==> src/rtl/sw_watch_ctrl_pkg.sv <==
// Shared constants and state types for the stopwatch/watch mode controller.
package sw_watch_ctrl_pkg;

    // Stopwatch state encodings (also the sw_state output encoding)
    localparam logic [1:0] ST_STOP  = 2'b00;
    localparam logic [1:0] ST_RUN   = 2'b01;
    localparam logic [1:0] ST_CLEAR = 2'b10;

    // Watch set-field encodings (also the set_field output encoding)
    localparam logic [1:0] F_NONE = 2'b00;
    localparam logic [1:0] F_HOUR = 2'b01;
    localparam logic [1:0] F_MIN  = 2'b10;
    localparam logic [1:0] F_SEC  = 2'b11;

    typedef enum logic [1:0] {
        SW_STOP  = ST_STOP,
        SW_RUN   = ST_RUN,
        SW_CLEAR = ST_CLEAR
    } sw_state_t;

    // Watch states share the field encoding so set_field is the state itself
    typedef enum logic [1:0] {
        W_NORMAL   = F_NONE,
        W_SET_HOUR = F_HOUR,
        W_SET_MIN  = F_MIN,
        W_SET_SEC  = F_SEC
    } watch_state_t;

endpackage

==> src/rtl/sw_set_timeout.sv <==
// Idle counter for watch set mode: counts tick strobes while a set state is
// active and no button activity occurs; flags expiry at TIMEOUT_S.
module sw_set_timeout #(
    parameter int unsigned TIMEOUT_S = 10,
    parameter int unsigned TO_W      = 4
) (
    input  logic clk,
    input  logic rst,
    input  logic active,
    input  logic activity,
    input  logic tick,
    output logic expire
);

    localparam logic [TO_W-1:0] LIMIT = TO_W'(TIMEOUT_S);

    logic [TO_W-1:0] r_count;

    assign expire = (r_count == LIMIT);

    // Held at zero outside set states; restarts on activity or expiry
    always_ff @(posedge clk or posedge rst) begin
        if (rst) begin
            r_count <= '0;
        end else if (!active || activity || expire) begin
            r_count <= '0;
        end else if (tick) begin
            r_count <= r_count + 1'b1;
        end
    end

endmodule

==> src/rtl/sw_watch_ctrl.sv <==
// Mode/sequence controller for the stopwatch/watch design.
// Stopwatch FSM drives sw_run/sw_clear/sw_state; watch FSM drives the
// time-set field select and inc/dec strobes. All outputs registered.
// Optional build macro SET_TIMEOUT_EN: idle auto-exit from set mode.
module sw_watch_ctrl
    import sw_watch_ctrl_pkg::*;
#(
    parameter int unsigned TIMEOUT_S = 10,
    parameter int unsigned TO_W      = 4
) (
    input  logic       clk,
    input  logic       rst,
    input  logic       sw_mode,
    input  logic       btn_run_p,
    input  logic       btn_clr_p,
    input  logic       btn_up_p,
    input  logic       btn_dn_p,
    input  logic       tick_1hz,
    output logic       sw_run,
    output logic       sw_clear,
    output logic [1:0] sw_state,
    output logic       set_active,
    output logic [1:0] set_field,
    output logic       inc_p,
    output logic       dec_p
);

    sw_state_t    r_sw_state, w_sw_next;
    watch_state_t r_w_state,  w_w_next;

    logic r_sw_run, r_sw_clear, r_set_active, r_inc, r_dec;
    logic w_sw_run_n, w_sw_clear_n, w_set_active_n, w_inc_n, w_dec_n;
    logic w_in_set, w_expire;

    assign w_in_set = (r_w_state != W_NORMAL);

`ifdef SET_TIMEOUT_EN
    logic w_activity;

    // Leaving watch mode also counts as activity so the counter never
    // holds a stale count once the set state is abandoned.
    assign w_activity = !sw_mode | btn_run_p | btn_clr_p | btn_up_p | btn_dn_p;

    sw_set_timeout #(
        .TIMEOUT_S (TIMEOUT_S),
        .TO_W      (TO_W)
    ) u_set_timeout (
        .clk      (clk),
        .rst      (rst),
        .active   (w_in_set),
        .activity (w_activity),
        .tick     (tick_1hz),
        .expire   (w_expire)
    );
`else
    logic w_unused;

    assign w_expire = 1'b0;
    assign w_unused = tick_1hz ^ (TIMEOUT_S == 0) ^ (TO_W == 0);
`endif

    // Stopwatch next state; buttons only act in stopwatch mode
    always_comb begin
        w_sw_next = r_sw_state;
        unique case (r_sw_state)
            SW_STOP: begin
                if (!sw_mode) begin
                    if (btn_run_p) begin
                        w_sw_next = SW_RUN;
                    end else if (btn_clr_p) begin
                        w_sw_next = SW_CLEAR;
                    end
                end
            end
            SW_RUN: begin
                if (!sw_mode && btn_run_p) begin
                    w_sw_next = SW_STOP;
                end
            end
            SW_CLEAR: w_sw_next = SW_STOP;
            default:  w_sw_next = SW_STOP;
        endcase
        w_sw_run_n   = (w_sw_next == SW_RUN);
        w_sw_clear_n = (w_sw_next == SW_CLEAR);
    end

    // Watch next state and inc/dec strobes; run aborts set mode and wins over clr
    always_comb begin
        w_w_next = r_w_state;
        w_inc_n  = 1'b0;
        w_dec_n  = 1'b0;
        if (!sw_mode || (w_in_set && w_expire) || btn_run_p) begin
            w_w_next = W_NORMAL;
        end else if (btn_clr_p) begin
            unique case (r_w_state)
                W_NORMAL:   w_w_next = W_SET_HOUR;
                W_SET_HOUR: w_w_next = W_SET_MIN;
                W_SET_MIN:  w_w_next = W_SET_SEC;
                W_SET_SEC:  w_w_next = W_NORMAL;
                default:    w_w_next = W_NORMAL;
            endcase
        end
        if (sw_mode && w_in_set && (w_w_next == r_w_state) && (btn_up_p ^ btn_dn_p)) begin
            w_inc_n = btn_up_p;
            w_dec_n = btn_dn_p;
        end
        w_set_active_n = (w_w_next != W_NORMAL);
    end

    // State and output registers
    always_ff @(posedge clk or posedge rst) begin
        if (rst) begin
            r_sw_state   <= SW_STOP;
            r_w_state    <= W_NORMAL;
            r_sw_run     <= 1'b0;
            r_sw_clear   <= 1'b0;
            r_set_active <= 1'b0;
            r_inc        <= 1'b0;
            r_dec        <= 1'b0;
        end else begin
            r_sw_state   <= w_sw_next;
            r_w_state    <= w_w_next;
            r_sw_run     <= w_sw_run_n;
            r_sw_clear   <= w_sw_clear_n;
            r_set_active <= w_set_active_n;
            r_inc        <= w_inc_n;
            r_dec        <= w_dec_n;
        end
    end

    assign sw_run     = r_sw_run;
    assign sw_clear   = r_sw_clear;
    assign sw_state   = r_sw_state;
    assign set_active = r_set_active;
    assign set_field  = r_w_state;
    assign inc_p      = r_inc;
    assign dec_p      = r_dec;

endmodule

==> config.mk <==
export PLATFORM = ihp-sg13g2
export DESIGN_NAME = sw_watch_ctrl
export DESIGN_NICKNAME = d
export VERILOG_FILES = /design/src/rtl/sw_watch_ctrl_pkg.sv /design/src/rtl/sw_set_timeout.sv /design/src/rtl/sw_watch_ctrl.sv
export SDC_FILE = /design/constraint.sdc
export NUM_CORES = 1
export LEC_CHECK = 0
export BUFFER_PORTS_ARGS = -buffer_cell sg13g2_buf_1
export CAP_MARGIN = 20
export CORE_AREA = 20 20 83 86
export CTS_BUF_LIST = sg13g2_buf_8
export CTS_CLUSTER_DIAMETER = 150
export DETAILED_ROUTE_END_ITERATION = 7
export DIE_AREA = 0 0 103 106
export GPL_TIMING_DRIVEN = 0
export HOLD_SLACK_MARGIN = 0.03
export PLACE_DENSITY = 0.34
export SLEW_MARGIN = 25
export SYNTH_ARGS = -nofsm -noshare
export SYNTH_HDL_FRONTEND = slang
export SYNTH_SLANG_ARGS = --single-unit
==> constraint.sdc <==
create_clock -name clk -period 0.8 [get_ports clk]
set_clock_uncertainty 0.15 [all_clocks]
set_input_delay 0.04 -clock clk [delete_from_list [all_inputs] [get_ports clk]]
set_output_delay 0.04 -clock clk [all_outputs]
set_load 0.02 [all_outputs]
# Yosys cells after proc, flatten, opt, wreduce, memory -nomap -nowiden
# Index checks and enable logic that the tools add are counted.
[classes]
n_eq_ne = 7
mux = 10
bitwise = 1
n_reduce_logical = 10
[ops]
columns = ["operator", "n"]
rows = [
  ["$mux 2", 6],
  ["$pmux 2 s4", 1],
  ["$eq 2x1->1 const B", 3],
  ["$eq 2x2->1 const B", 3],
  ["$logic_and 1x1->1", 4],
  ["$logic_not 2->1", 2],
  ["$pmux 2 s2", 1],
  ["$reduce_bool 2->1", 2],
  ["$eq 2x2->1", 1],
  ["$mux 1", 2],
  ["$logic_not 1->1", 1],
  ["$logic_or 1x1->1", 1],
  ["$xor 1x1->1", 1],
]
[word_totals]
regBits = 9
in_bits = 8
output_inout_bits = 9
wordCells = 35

# Longest topological paths before layout
# Gate-level depths: netlist of the first run.
[depth]
ltp_word = 8
ltp_mapped = 3
depth_no_buf = 3

# Worst setup path before layout of the first run
# Ideal clock, no wire load.
[synth_path]
path_kind = "reg-to-reg"
start = "register r_w_state[1], in the netlist set_field[1]"
end = "register r_dec, in the netlist dec_p"
setup_ps = 129
t_arrival_ps = 512
required_time_ps = 521
slack_ps = 9
path_stages_with_launch = 4
n_path_buf = 0
period_less_slack_ps = 791
cell_sequence = "dfrbpq_1 > nor2_1 > or3_1 > nor3_1"
[synth_between]
elab_chain_len = 8
word_cells_on_any_way = 13
cone_classes = "4 x eq/ne; 4 x mux; 5 x reduce/logical"
[synth_lines]
columns = ["element", "line", "text"]
rows = [
  ["from (decl)", "sw_watch_ctrl.sv:29", "watch_state_t r_w_state, w_w_next;"],
  ["from (signal assigned)", "sw_watch_ctrl.sv:122", "r_w_state <= w_w_next;"],
  ["$eq 2x2->1 (tied with other cells)", "sw_watch_ctrl.sv:95", "unique case (r_w_state)"],
  ["$pmux 2 s4", "sw_watch_ctrl.sv:95", ""],
  ["$mux 2", "sw_watch_ctrl.sv:94", "end else if (btn_clr_p) begin"],
  ["$mux 2", "sw_watch_ctrl.sv:92", "if (!sw_mode || (w_in_set && w_expire) || btn_run_p) begin"],
  ["$eq 2x2->1", "sw_watch_ctrl.sv:103", "if (sw_mode && w_in_set && (w_w_next == r_w_state) && (btn_up_p ^ btn_dn_p)) begin"],
  ["$logic_and 1x1->1 * (2 in series)", "sw_watch_ctrl.sv:103", ""],
  ["$mux 1 *", "sw_watch_ctrl.sv:103", ""],
  ["via w_dec_n", "sw_watch_ctrl.sv:32", "logic w_sw_run_n, w_sw_clear_n, w_set_active_n, w_inc_n, w_dec_n;"],
  ["to (signal assigned)", "sw_watch_ctrl.sv:127", "r_dec <= w_dec_n;"],
  ["to (decl)", "sw_watch_ctrl.sv:31", "logic r_sw_run, r_sw_clear, r_set_active, r_inc, r_dec;"],
]
# Mark *: on every way through the listed nets, which the timed path passes. The rest lies on a longest branch.

# Worst setup path in the final report of the first run
[layout_path]
start = "register r_w_state[1], in the netlist set_field[1]"
end = "register r_inc, in the netlist inc_p"
[layout_between]
elab_chain_len = 8
word_cells_on_any_way = 13
cone_classes = "4 x eq/ne; 4 x mux; 5 x reduce/logical"
[layout_lines]
columns = ["element", "line", "text"]
rows = [
  ["$eq 2x2->1 (tied with other cells)", "sw_watch_ctrl.sv:95", ""],
  ["$pmux 2 s4", "sw_watch_ctrl.sv:95", ""],
  ["$mux 2", "sw_watch_ctrl.sv:94", ""],
  ["$mux 2", "sw_watch_ctrl.sv:92", ""],
  ["$eq 2x2->1", "sw_watch_ctrl.sv:103", ""],
  ["$logic_and 1x1->1 * (2 in series)", "sw_watch_ctrl.sv:103", ""],
  ["$mux 1 *", "sw_watch_ctrl.sv:103", ""],
  ["via w_inc_n", "sw_watch_ctrl.sv:32", ""],
  ["to (signal assigned)", "sw_watch_ctrl.sv:126", "r_inc <= w_inc_n;"],
  ["to (decl)", "sw_watch_ctrl.sv:31", ""],
]
# Marked as above.

==> impl_metrics.py, run 1 <==
metrics = {
    "power": {
        "p_clk_share_pct": 35.8,
        "internal-power_mw": 0.861,
        "power_mw": 1.06,
        "seq_power_share_pct": 51.2,
        "power_leakage_nw": 188,
        "power_density_mw_per_mm2": 1340,
        "power_frac_comb_pct": 13.1,
        "ir_drop_mv": 4.35,
        "switching_share_pct": 18.9,
        "switching_power_mw": 0.200,
    },
    "clock_tree": {
        "cts_buffers": 3,
        "post-cts-setup-buffers": 0,
        "tritoncts": "built",
        "clockRootBuffer": "buf_8",
        "cts_sinks": 7,
        "h-tree-depth": 1,
        "hold_buffers": 2,
        "clkLatencyLatePin_ns": 0.12,
        "clk_path_buf_depth": 2,
        "clk_pin_slew_ns": 0.02,
    },
    "place": {
        "hpwl_um": 914,
        "port_buffers": 15,
        "post-place-cells": 45,
        "gp_congestion": 0.499,
    },
    "synthesis": {
        "synth_seq_area_share_pct": 61.4,
        "ys_ff_latch": 7,
        "syn_area_um2": 559,
        "postSynthAreaPerCell_um2": 18.6,
        "yosysWarnings": 1,
        "syn-num-nets": 38,
        "ys_types": 14,
        "synthesis.instances": 30,
    },
    "die": {
        "start_util_pct": 14.8,
        "rows": 16,
        "dieWidth_um": 103,
        "fp.dieH_um": 106,
        "core_area_mm2": 0.00377,
        "boundaryPins": 17,
        "tap_cells": 0,
        "die_area_mm2": 0.0109,
    },
    "route": {
        "wl_metal3_um": 468,
        "first_pass_iters": 2,
        "wl_um": 1160,
        "drtIter0Drc": 9,
        "route.detailed.drc": 0,
        "routed_via_density": 4.59,
        "dr.max_layer_used": "Metal3",
        "drt-metal2-wl_um": 694,
        "vias": 234,
        "ant_nets": 0,
        "avgRoutedWirePerCell_um": 22.8,
        "routed-wl-metal4_um": 0,
    },
    "outcome": {
        "outcome": "finished, violations left",
        "violations": "negative hold slack",
    },
    "sta": {
        "timing.fmax_mhz": 1310,
        "tightestPinTransition_ns": 0.193,
        "min_period_over_period_pct": 95.3,
        "hold_ws_ns": -0.0271,
        "slew-limit-headroom_pct": 92.3,
        "hold_viol": 4,
        "final_max_slew_viol_count": 0,
        "setup_viol": 0,
        "drv_fanout": 0,
        "min_period_ns": 0.763,
    },
    "global_routing": {
        "track_usage_pct": 1.52,
        "grt_max_degree": 8,
        "grt_first_pass_wirelength_um": 1710,
        "gr-total-overflow": 0,
        "grt_pass1_vias": 257,
        "antenna_found_initial": 0,
    },
    "critical_path": {
        "crit_family": "simple AND/OR/NAND/NOR gates",
        "cp.arrival_ns": 0.60,
        "worstPathCellList": "nor2_1 > or3_1 > nor3_2",
        "cp-end-kind": "flip-flop",
        "critical_path_buf_inv_count": 0,
        "slowest_stage": "dfrbpq_2",
        "cp_max_fo": 5,
        "cp.required_ns": 0.64,
        "cp-start-kind": "flip-flop",
        "critical_path_class": "flip-flop to flip-flop",
        "cpPeakStageDelay_ns": 0.20,
    },
    "finish": {
        "area_growth_pct": 42.2,
        "layout_commonest_cell": "buf_1",
        "final_nets": 60,
        "final_cell_mix": "17 x buf_1, 5 x dfrbpq_1, 4 x nor2_1, 4 x inv_1, 3 x buf_8",
        "fillers": 279,
        "fin_util_pct": 21.1,
        "layout-drive-gt1-share_pct": 15.7,
        "fin_cells": 51,
        "antenna_cells": 0,
    },
    "min_path": {
        "hold_path_class": "primary input to flip-flop",
    },
    "run": {
        "maxCapViolations": 0,
    },
}
through the flow:
step / TNS (ns) / area (um2) / setup WS (ns)
after floorplan: 0 / 559 / 0.00872
after global placement: 0 / 668 / 0.00979
after detailed placement: 0 / 668 / 0.00988
after CTS: 0 / 780 / 0.0288
after global routing: -0.00203 / 795 / -0.00203
final: 0 / 795 / 0.0374
layout make-up:
| cell class | instances | area, um2 | area share (%) |
|---|---|---|---|
| plain buffers | 2 | 14.5 | 1.83 |
| clock buffers | 3 | 70.8 | 8.90 |
| clock inverters | 1 | 5.44 | 0.685 |
| inverters | 3 | 16.3 | 2.05 |
| multi-input cells | 18 | 200 | 25.1 |
| flip-flops and latches | 7 | 347 | 43.6 |
| repair buffers | 17 | 142 | 17.8 |
worst reg2reg max path: stages, from the launching register on:
cell	delay [ns]
dfrbpq_2	0.20
nor2_1	0.04
or3_1	0.16
nor3_2	0.08
path summary, 6_finish.rpt:
path	slack, ns	end	start	cells past startpoint
max	0.04	inc_p$_DFF_PP0_	set_field[1]$_DFF_PP0_	3
max in group asynchronous	0.35	inc_p$_DFF_PP0_	rst	2
min reg2reg	0.13	sw_state[0]$_DFF_PP0_	sw_state[1]$_DFF_PP0_	1
min in group asynchronous	0.12	set_field[0]$_DFF_PP0_	rst	2
min	-0.03	set_field[0]$_DFF_PP0_	sw_mode	3
max reg2reg	0.04	inc_p$_DFF_PP0_	set_field[1]$_DFF_PP0_	3
sequential cells by signal (all words and copies together), names as in the netlist:
name / flops
dec_p: 1
set_field: 2
set_active: 1
inc_p: 1
sw_state: 2
timing repair:
action / 4_1_cts / 5_1_grt
resized for setup: 2 / 2
endpoints found under the hold margin: 6 / 4
setup endpoints to repair: 1 / 1
cloned: 0 / 0
power groups by stage:
stage | clock, mW | sequential [mW] | combinational (mW)
2_1_floorplan | 0 | 0.563 | 0.0643
3_3_place_gp | 0 | 0.547 | 0.137
3_5_place_dp | 0 | 0.548 | 0.136
4_1_cts | 0.388 | 0.545 | 0.142
5_1_grt | 0.397 | 0.548 | 0.161
6_report | 0.380 | 0.543 | 0.139
logic make-up (layout without fill, tap and decap cells):
| group | after synthesis | count (layout) | synth area share, % |
|---|---|---|---|
| buffers and inverters | 5 | 26 | 5.52 |
| DFF | 7 | 7 | 61.4 |
| xor gates and xnor gates | 3 | 3 | 7.79 |
| and+or+nand+nor | 15 | 15 | 25.3 |
metal layers:
metal / vias to the layer above / GRT usage, %
Metal5: - / 0
Metal4: 0 / 0
Metal3: 0 / 2.17
Metal2: 90 / 4.23
Metal1: 144 / -
synth_stat cells:
cell,number,area share (%)
nor2_1,4,5.2
nor2b_1,1,1.6
nor4_1,1,1.9
inv_1,3,2.9
buf_1,2,2.6
xor2_1,1,2.6
nand2_1,1,1.3
dfrbpq_1,7,61
nand2b_2,1,2.6
or3_1,1,2.3
nor3_1,4,6.5
and2_1,1,1.6
and3_1,1,2.3
xnor2_1,2,5.2
Power figures use the tool's default switching activity.
==> run 2, diff against run 1 <==
--- a/config.mk
+++ b/config.mk
@@ -15,6 +15,7 @@
 export GPL_TIMING_DRIVEN = 0
 export HOLD_SLACK_MARGIN = 0.03
 export PLACE_DENSITY = 0.34
+export SETUP_SLACK_MARGIN = 0.3
 export SLEW_MARGIN = 25
 export SYNTH_ARGS = -nofsm -noshare
 export SYNTH_HDL_FRONTEND = slang
==> run 2 against run 1 <==
The run still ends with negative hold slack unresolved. Die area did not move. Non-clock buffer count rose by 1. Hold slack got worse by 0.062 ns. Final area rose by 21%. Cell count rose by 2.0%. Routed wire length rose by 1.5%. Global-route usage rose by 0.18 points. Core utilization rose by 4.3 points. Critical endpoint unchanged. Maximum frequency rose by 5.1%. Total power rose by 16%. Setup slack improved by 0.037 ns.
==> impl_metrics.py, run 2 (same netlist as run 1, synthesis figures left out) <==
metrics = {
    "global_routing": {
        "antenna_found_initial": 0,
        "grt_max_degree": 8,
        "grt_pass1_vias": 279,
        "gr-total-overflow": 0,
        "grt_first_pass_wirelength_um": 1840,
        "track_usage_pct": 1.71,
    },
    "die": {
        "fp.dieH_um": 106,
        "core_area_mm2": 0.00377,
        "tap_cells": 0,
        "dieWidth_um": 103,
        "boundaryPins": 17,
        "start_util_pct": 14.8,
        "rows": 16,
        "die_area_mm2": 0.0109,
    },
    "power": {
        "power_leakage_nw": 184,
        "switching_share_pct": 18.4,
        "power_frac_comb_pct": 23.3,
        "power_density_mw_per_mm2": 1280,
        "ir_drop_mv": 6.97,
        "p_clk_share_pct": 30.5,
        "switching_power_mw": 0.225,
        "seq_power_share_pct": 46.1,
        "internal-power_mw": 1.00,
    },
    "clock_tree": {
        "clk_pin_slew_ns": 0.02,
        "tritoncts": "built",
        "h-tree-depth": 1,
        "clockRootBuffer": "buf_8",
        "cts_buffers": 3,
        "cts_sinks": 7,
        "clkLatencyLatePin_ns": 0.12,
        "clk_path_buf_depth": 2,
    },
    "sta": {
        "min_period_ns": 0.725,
        "tightestPinTransition_ns": 0.194,
        "setup_viol": 0,
        "rsz0062_at_grt": "yes",
        "timing.fmax_mhz": 1380,
        "hold_ws_ns": -0.0892,
        "hold_viol": 6,
        "final_max_slew_viol_count": 0,
        "slew-limit-headroom_pct": 92.3,
        "min_period_over_period_pct": 90.7,
        "drv_fanout": 0,
        "setup_ws_ns": 0.0745,
    },
    "route": {
        "vias": 245,
        "routed_via_density": 4.71,
        "route.detailed.drc": 0,
        "first_pass_iters": 2,
        "wl_um": 1180,
        "avgRoutedWirePerCell_um": 22.7,
        "drtIter0Drc": 13,
        "ant_nets": 0,
    },
    "finish": {
        "final_nets": 61,
        "antenna_cells": 0,
        "final_cell_mix": "12 x buf_8, 7 x buf_1, 5 x dfrbpq_2",
        "layout_commonest_cell": "buf_8",
        "layout-drive-gt1-share_pct": 50.0,
        "area_growth_pct": 71.4,
        "fin_util_pct": 25.4,
    },
    "critical_path": {
        "cp-start-kind": "flip-flop",
        "cp_max_fo": 4,
        "critical_path_class": "flip-flop to flip-flop",
        "cp.required_ns": 0.64,
        "cp-end-kind": "flip-flop",
        "cp.arrival_ns": 0.57,
    },
    "place": {
        "port_buffers": 15,
        "gp_congestion": 0.493,
        "pre_cts_ws_ns": -0.00421,
    },
    "min_path": {
        "hold_path_class": "primary input to flip-flop",
    },
    "outcome": {
        "violations": "negative hold slack",
        "outcome": "finished, violations left",
    },
    "run": {
        "maxCapViolations": 0,
    },
}
## run 2: path summary, 6_finish.rpt
check	startpoint	endpoint	slack (ns)	cells after the start
max in group asynchronous	rst	dec_p$_DFF_PP0_	0.35	2
setup / recovery	set_field[0]$_DFF_PP0_	inc_p$_DFF_PP0_	0.07	3
hold / removal	btn_up_p	dec_p$_DFF_PP0_	-0.09	2
min in group asynchronous	rst	set_field[1]$_DFF_PP0_	0.12	2
setup reg to reg	set_field[0]$_DFF_PP0_	inc_p$_DFF_PP0_	0.07	3
hold reg to reg	sw_state[1]$_DFF_PP0_	sw_state[0]$_DFF_PP0_	0.15	1
## run 2: stage by stage
| step | total power [mW] | instances | hold WS (ns) | setup TNS [ns] | instance area, um2 |
|---|---|---|---|---|---|
| 5_1_grt | 1.27 | 52 | -0.0772 | 0 | 958 |
| 3_5_place_dp | 0.749 | 45 | 0.0297 | -0.00653 | 719 |
| 6_report | 1.23 | 52 | -0.0892 | 0 | 958 |
| 2_1_floorplan | 0.689 | 30 | -0.0519 | 0 | 610 |
| 4_1_cts | 1.24 | 52 | -0.0975 | 0 | 924 |
| 3_3_place_gp | 0.748 | 45 | 0.0289 | -0.0185 | 719 |
## run 2: worst max-delay path: stages (launching register included)
cell and delay (ns):
dfrbpq_2 0.20, nor2_2 0.03, or3_1 0.15, nor3_2 0.07
## run 2: timing repair
action	CTS	global route
gates resized for setup	15	5
endpoints found under the setup margin	16	16
cloned	0	0
hold endpoints to repair	6	6
pin swaps	1	0
setup buffers	3	0
## run 2: power by group through the flow
stage	Clock, mW	Sequential (mW)	Combinational [mW]
3_5_place_dp	0	0.565	0.185
5_1_grt	0.395	0.574	0.302
2_1_floorplan	0	0.580	0.109
4_1_cts	0.381	0.567	0.288
3_3_place_gp	0	0.564	0.184
6_report	0.375	0.567	0.287
## run 2: cell type report
type	instances	area (um2)
Buffer	2	47.2
Clock buffer	3	70.8
Clock inverter	1	5.44
Fill cell	265	2820
Inverter	3	16.3
Multi-Input combinational cell	18	214
Sequential cell	7	352
Timing Repair Buffer	18	252
## run 2: metal layers
layer / track usage, % / wire length, um / vias up
Metal4: 0 / 0 / 0
Metal2: 3.77 / 582 / 101
Metal5: 0 / 0 / -
Metal3: 3.13 / 598 / 0
Metal1: - / - / 144
==> run 3, diff against run 2 <==
--- a/config.mk
+++ b/config.mk
@@ -5,16 +5,17 @@
 export SDC_FILE = /design/constraint.sdc
 export NUM_CORES = 1
 export LEC_CHECK = 0
-export BUFFER_PORTS_ARGS = -buffer_cell sg13g2_buf_1
 export CAP_MARGIN = 20
 export CORE_AREA = 20 20 83 86
 export CTS_BUF_LIST = sg13g2_buf_8
 export CTS_CLUSTER_DIAMETER = 150
 export DETAILED_ROUTE_END_ITERATION = 7
 export DIE_AREA = 0 0 103 106
+export DONT_BUFFER_PORTS = 1
 export GPL_TIMING_DRIVEN = 0
 export HOLD_SLACK_MARGIN = 0.03
-export PLACE_DENSITY = 0.34
+export MAX_ROUTING_LAYER = Metal4
+export PLACE_DENSITY = 0.3
 export SETUP_SLACK_MARGIN = 0.3
 export SLEW_MARGIN = 25
 export SYNTH_ARGS = -nofsm -noshare
==> run 3 against run 2 <==
The flow still finishes with violations (negative hold slack). Routed wire length shrank 3.6%. First-iteration DRC count increased by 38%. Total power shrank 12%. Critical endpoint unchanged. Final area is 27% lower. Critical path depth unchanged. Count of clock-buffer cells in the layout unchanged. Combinational power fell by 59%. Via count decreased by 22%. Register-to-register slack worse by 0.07 ns. Global-route usage grew 0.58 points. Sequential share of layout area is 14 points higher.
==> impl_metrics.py, run 3 (same netlist as run 1, synthesis figures left out) <==
metrics = {
    "sta": {
        "setup_viol": 0,
        "final_max_slew_viol_count": 0,
        "setup_tns_ns": 0,
        "timing.fmax_mhz": 1260,
        "slew-limit-headroom_pct": 92.3,
        "hold_ws_ns": -0.173,
        "min_period_over_period_pct": 99.3,
        "drv_fanout": 0,
        "hold_viol": 7,
        "rsz0062_at_grt": "yes",
        "min_period_ns": 0.794,
        "tightestPinTransition_ns": 0.192,
    },
    "critical_path": {
        "r2r-end": "inc_p$_DFF_PP0_",
        "cp.arrival_ns": 0.63,
        "worstPathCellList": "nor2_2 > or3_1 > nor3_1",
        "cp_max_fo": 6,
        "crit_family": "simple AND/OR/NAND/NOR gates",
        "r2r-start": "set_field[0]$_DFF_PP0_",
        "cp-start-kind": "flip-flop",
        "rr_worst_depth": 3,
        "cp-end-kind": "flip-flop",
        "critical_path_class": "flip-flop to flip-flop",
        "cpPeakStageDelay_ns": 0.25,
        "critical_path_buf_inv_count": 0,
        "cp.required_ns": 0.64,
        "rrSetupSlack_ns": 0.006,
        "slowest_stage": "dfrbpq_2",
    },
    "global_routing": {
        "antenna_found_initial": 0,
        "gr-total-overflow": 0,
        "track_usage_pct": 2.29,
        "grt_first_pass_wirelength_um": 1610,
        "grt_pass1_vias": 199,
        "grt_max_degree": 8,
    },
    "finish": {
        "final_cell_mix": "7 x dfrbpq_2, 5 x buf_8, 4 x nor3_1, 4 x inv_1, 3 x nor2_1",
        "fillers": 275,
        "stdcell_area_um2": 699,
        "antenna_cells": 0,
        "multi_input_area_um2": 203,
        "regArea_um2": 356,
        "area_growth_pct": 25.0,
        "layout-drive-gt1-share_pct": 47.1,
        "fin_util_pct": 18.5,
        "layout_commonest_cell": "dfrbpq_2",
        "final_nets": 43,
    },
    "power": {
        "p_clk_share_pct": 35.1,
        "power_frac_comb_pct": 10.8,
        "seq_power_share_pct": 54.1,
        "switching_share_pct": 18.5,
        "power_density_mw_per_mm2": 1560,
        "ir_drop_mv": 2.77,
        "switching_power_mw": 0.201,
        "power_leakage_nw": 194,
        "internal-power_mw": 0.886,
    },
    "clock_tree": {
        "clockRootBuffer": "buf_8",
        "tritoncts": "built",
        "clk_pin_slew_ns": 0.02,
        "clkLatencyLatePin_ns": 0.12,
        "cts_sinks": 7,
        "clk_path_buf_depth": 2,
        "cts_buffers": 3,
        "h-tree-depth": 1,
        "post-cts-setup-buffers": 0,
    },
    "route": {
        "wl_um": 1140,
        "wl_metal3_um": 480,
        "route.detailed.drc": 0,
        "ant_nets": 0,
        "first_pass_iters": 2,
        "drtIter0Drc": 18,
        "avgRoutedWirePerCell_um": 33.4,
        "vias": 192,
        "drt-metal2-wl_um": 656,
        "routed-wl-metal4_um": 0,
        "routed_via_density": 5.65,
    },
    "outcome": {
        "violations": "negative hold slack",
        "outcome": "finished, violations left",
    },
    "min_path": {
        "hold_path_startpoint": "btn_up_p",
        "min_path_cells": 1,
        "min_to": "dec_p$_DFF_PP0_",
        "hold_path_class": "primary input to flip-flop",
    },
    "die": {
        "start_util_pct": 14.8,
        "dieWidth_um": 103,
        "boundaryPins": 17,
        "die_area_mm2": 0.0109,
        "tap_cells": 0,
        "rows": 16,
        "fp.dieH_um": 106,
        "core_area_mm2": 0.00377,
    },
    "run": {
        "maxCapViolations": 0,
    },
    "place": {
        "port_buffers": 0,
        "post_dp_cell_area_um2": 610,
        "gp_congestion": 0.595,
    },
}
run 3: cell count changes in the layout (fill, tap and decap cells not counted), moves of 2 or more:
cell and delta:
buf_1 -7, buf_2 -4, buf_8 -7, dfrbpq_1 -2, dfrbpq_2 +2, nor3_1 +2
nor3_2 -2
run 3: repair_timing:
item,in CTS,in global routing
pin swaps,1,0
endpoints found under the setup margin,16,16
gates resized for setup,5,0
hold endpoints to repair,7,7
run 3: cell type report:
class                           count  share of cell area (%)
Multi-Input combinational cell     18                    29.1
Inverter                            3                    2.34
Clock inverter                      1                   0.779
Clock buffer                        3                    10.1
Sequential cell                     7                    50.9
Buffer                              2                    6.75
run 3: metal layers:
layer | vias up | GRT usage (%) | part of all wire (%)
Metal1 | 109 | - | -
Metal2 | 83 | 3.95 | 58
Metal3 | 0 | 2.73 | 42
Metal4 | 0 | 0 | 0
Metal5 | - | - | 0
run 3: how the worst max path moves through the flow:
stage	from	to	slack (ns)	cells past startpoint
after global placement	set_field[1]$_DFF_PP0_	dec_p$_DFF_PP0_	0.002	3
after floorplan	set_field[1]$_DFF_PP0_	dec_p$_DFF_PP0_	0.06	3
final	set_field[0]$_DFF_PP0_	inc_p$_DFF_PP0_	0.006	3
after detailed placement	set_field[1]$_DFF_PP0_	inc_p$_DFF_PP0_	0.003	3
after CTS	set_field[1]$_DFF_PP0_	inc_p$_DFF_PP0_	-0.007	3
after global routing	set_field[0]$_DFF_PP0_	dec_p$_DFF_PP0_	-0.06	3
run 3: stage by stage:
step           setup slack, ns  total power, mW  instances
2_1_floorplan           0.0610            0.689         30
5_1_grt                -0.0561             1.13         34
4_1_cts               -0.00723             1.10         34
3_3_place_gp           0.00199            0.712         30
3_5_place_dp           0.00279            0.714         30
6_report               0.00578             1.09         34
run 3: power by group through the flow:
stage	sequential, mW	combinational [mW]	clock [mW]
2_1_floorplan	0.580	0.109	0
4_1_cts	0.592	0.121	0.388
3_3_place_gp	0.593	0.119	0
5_1_grt	0.595	0.129	0.406
3_5_place_dp	0.593	0.121	0
6_report	0.588	0.117	0.381
run 3: worst register-to-register path, stage delays in order, from the launching register on:
cell      delay (ns)
dfrbpq_2        0.25
nor2_2          0.05
or3_1           0.14
nor3_1          0.08
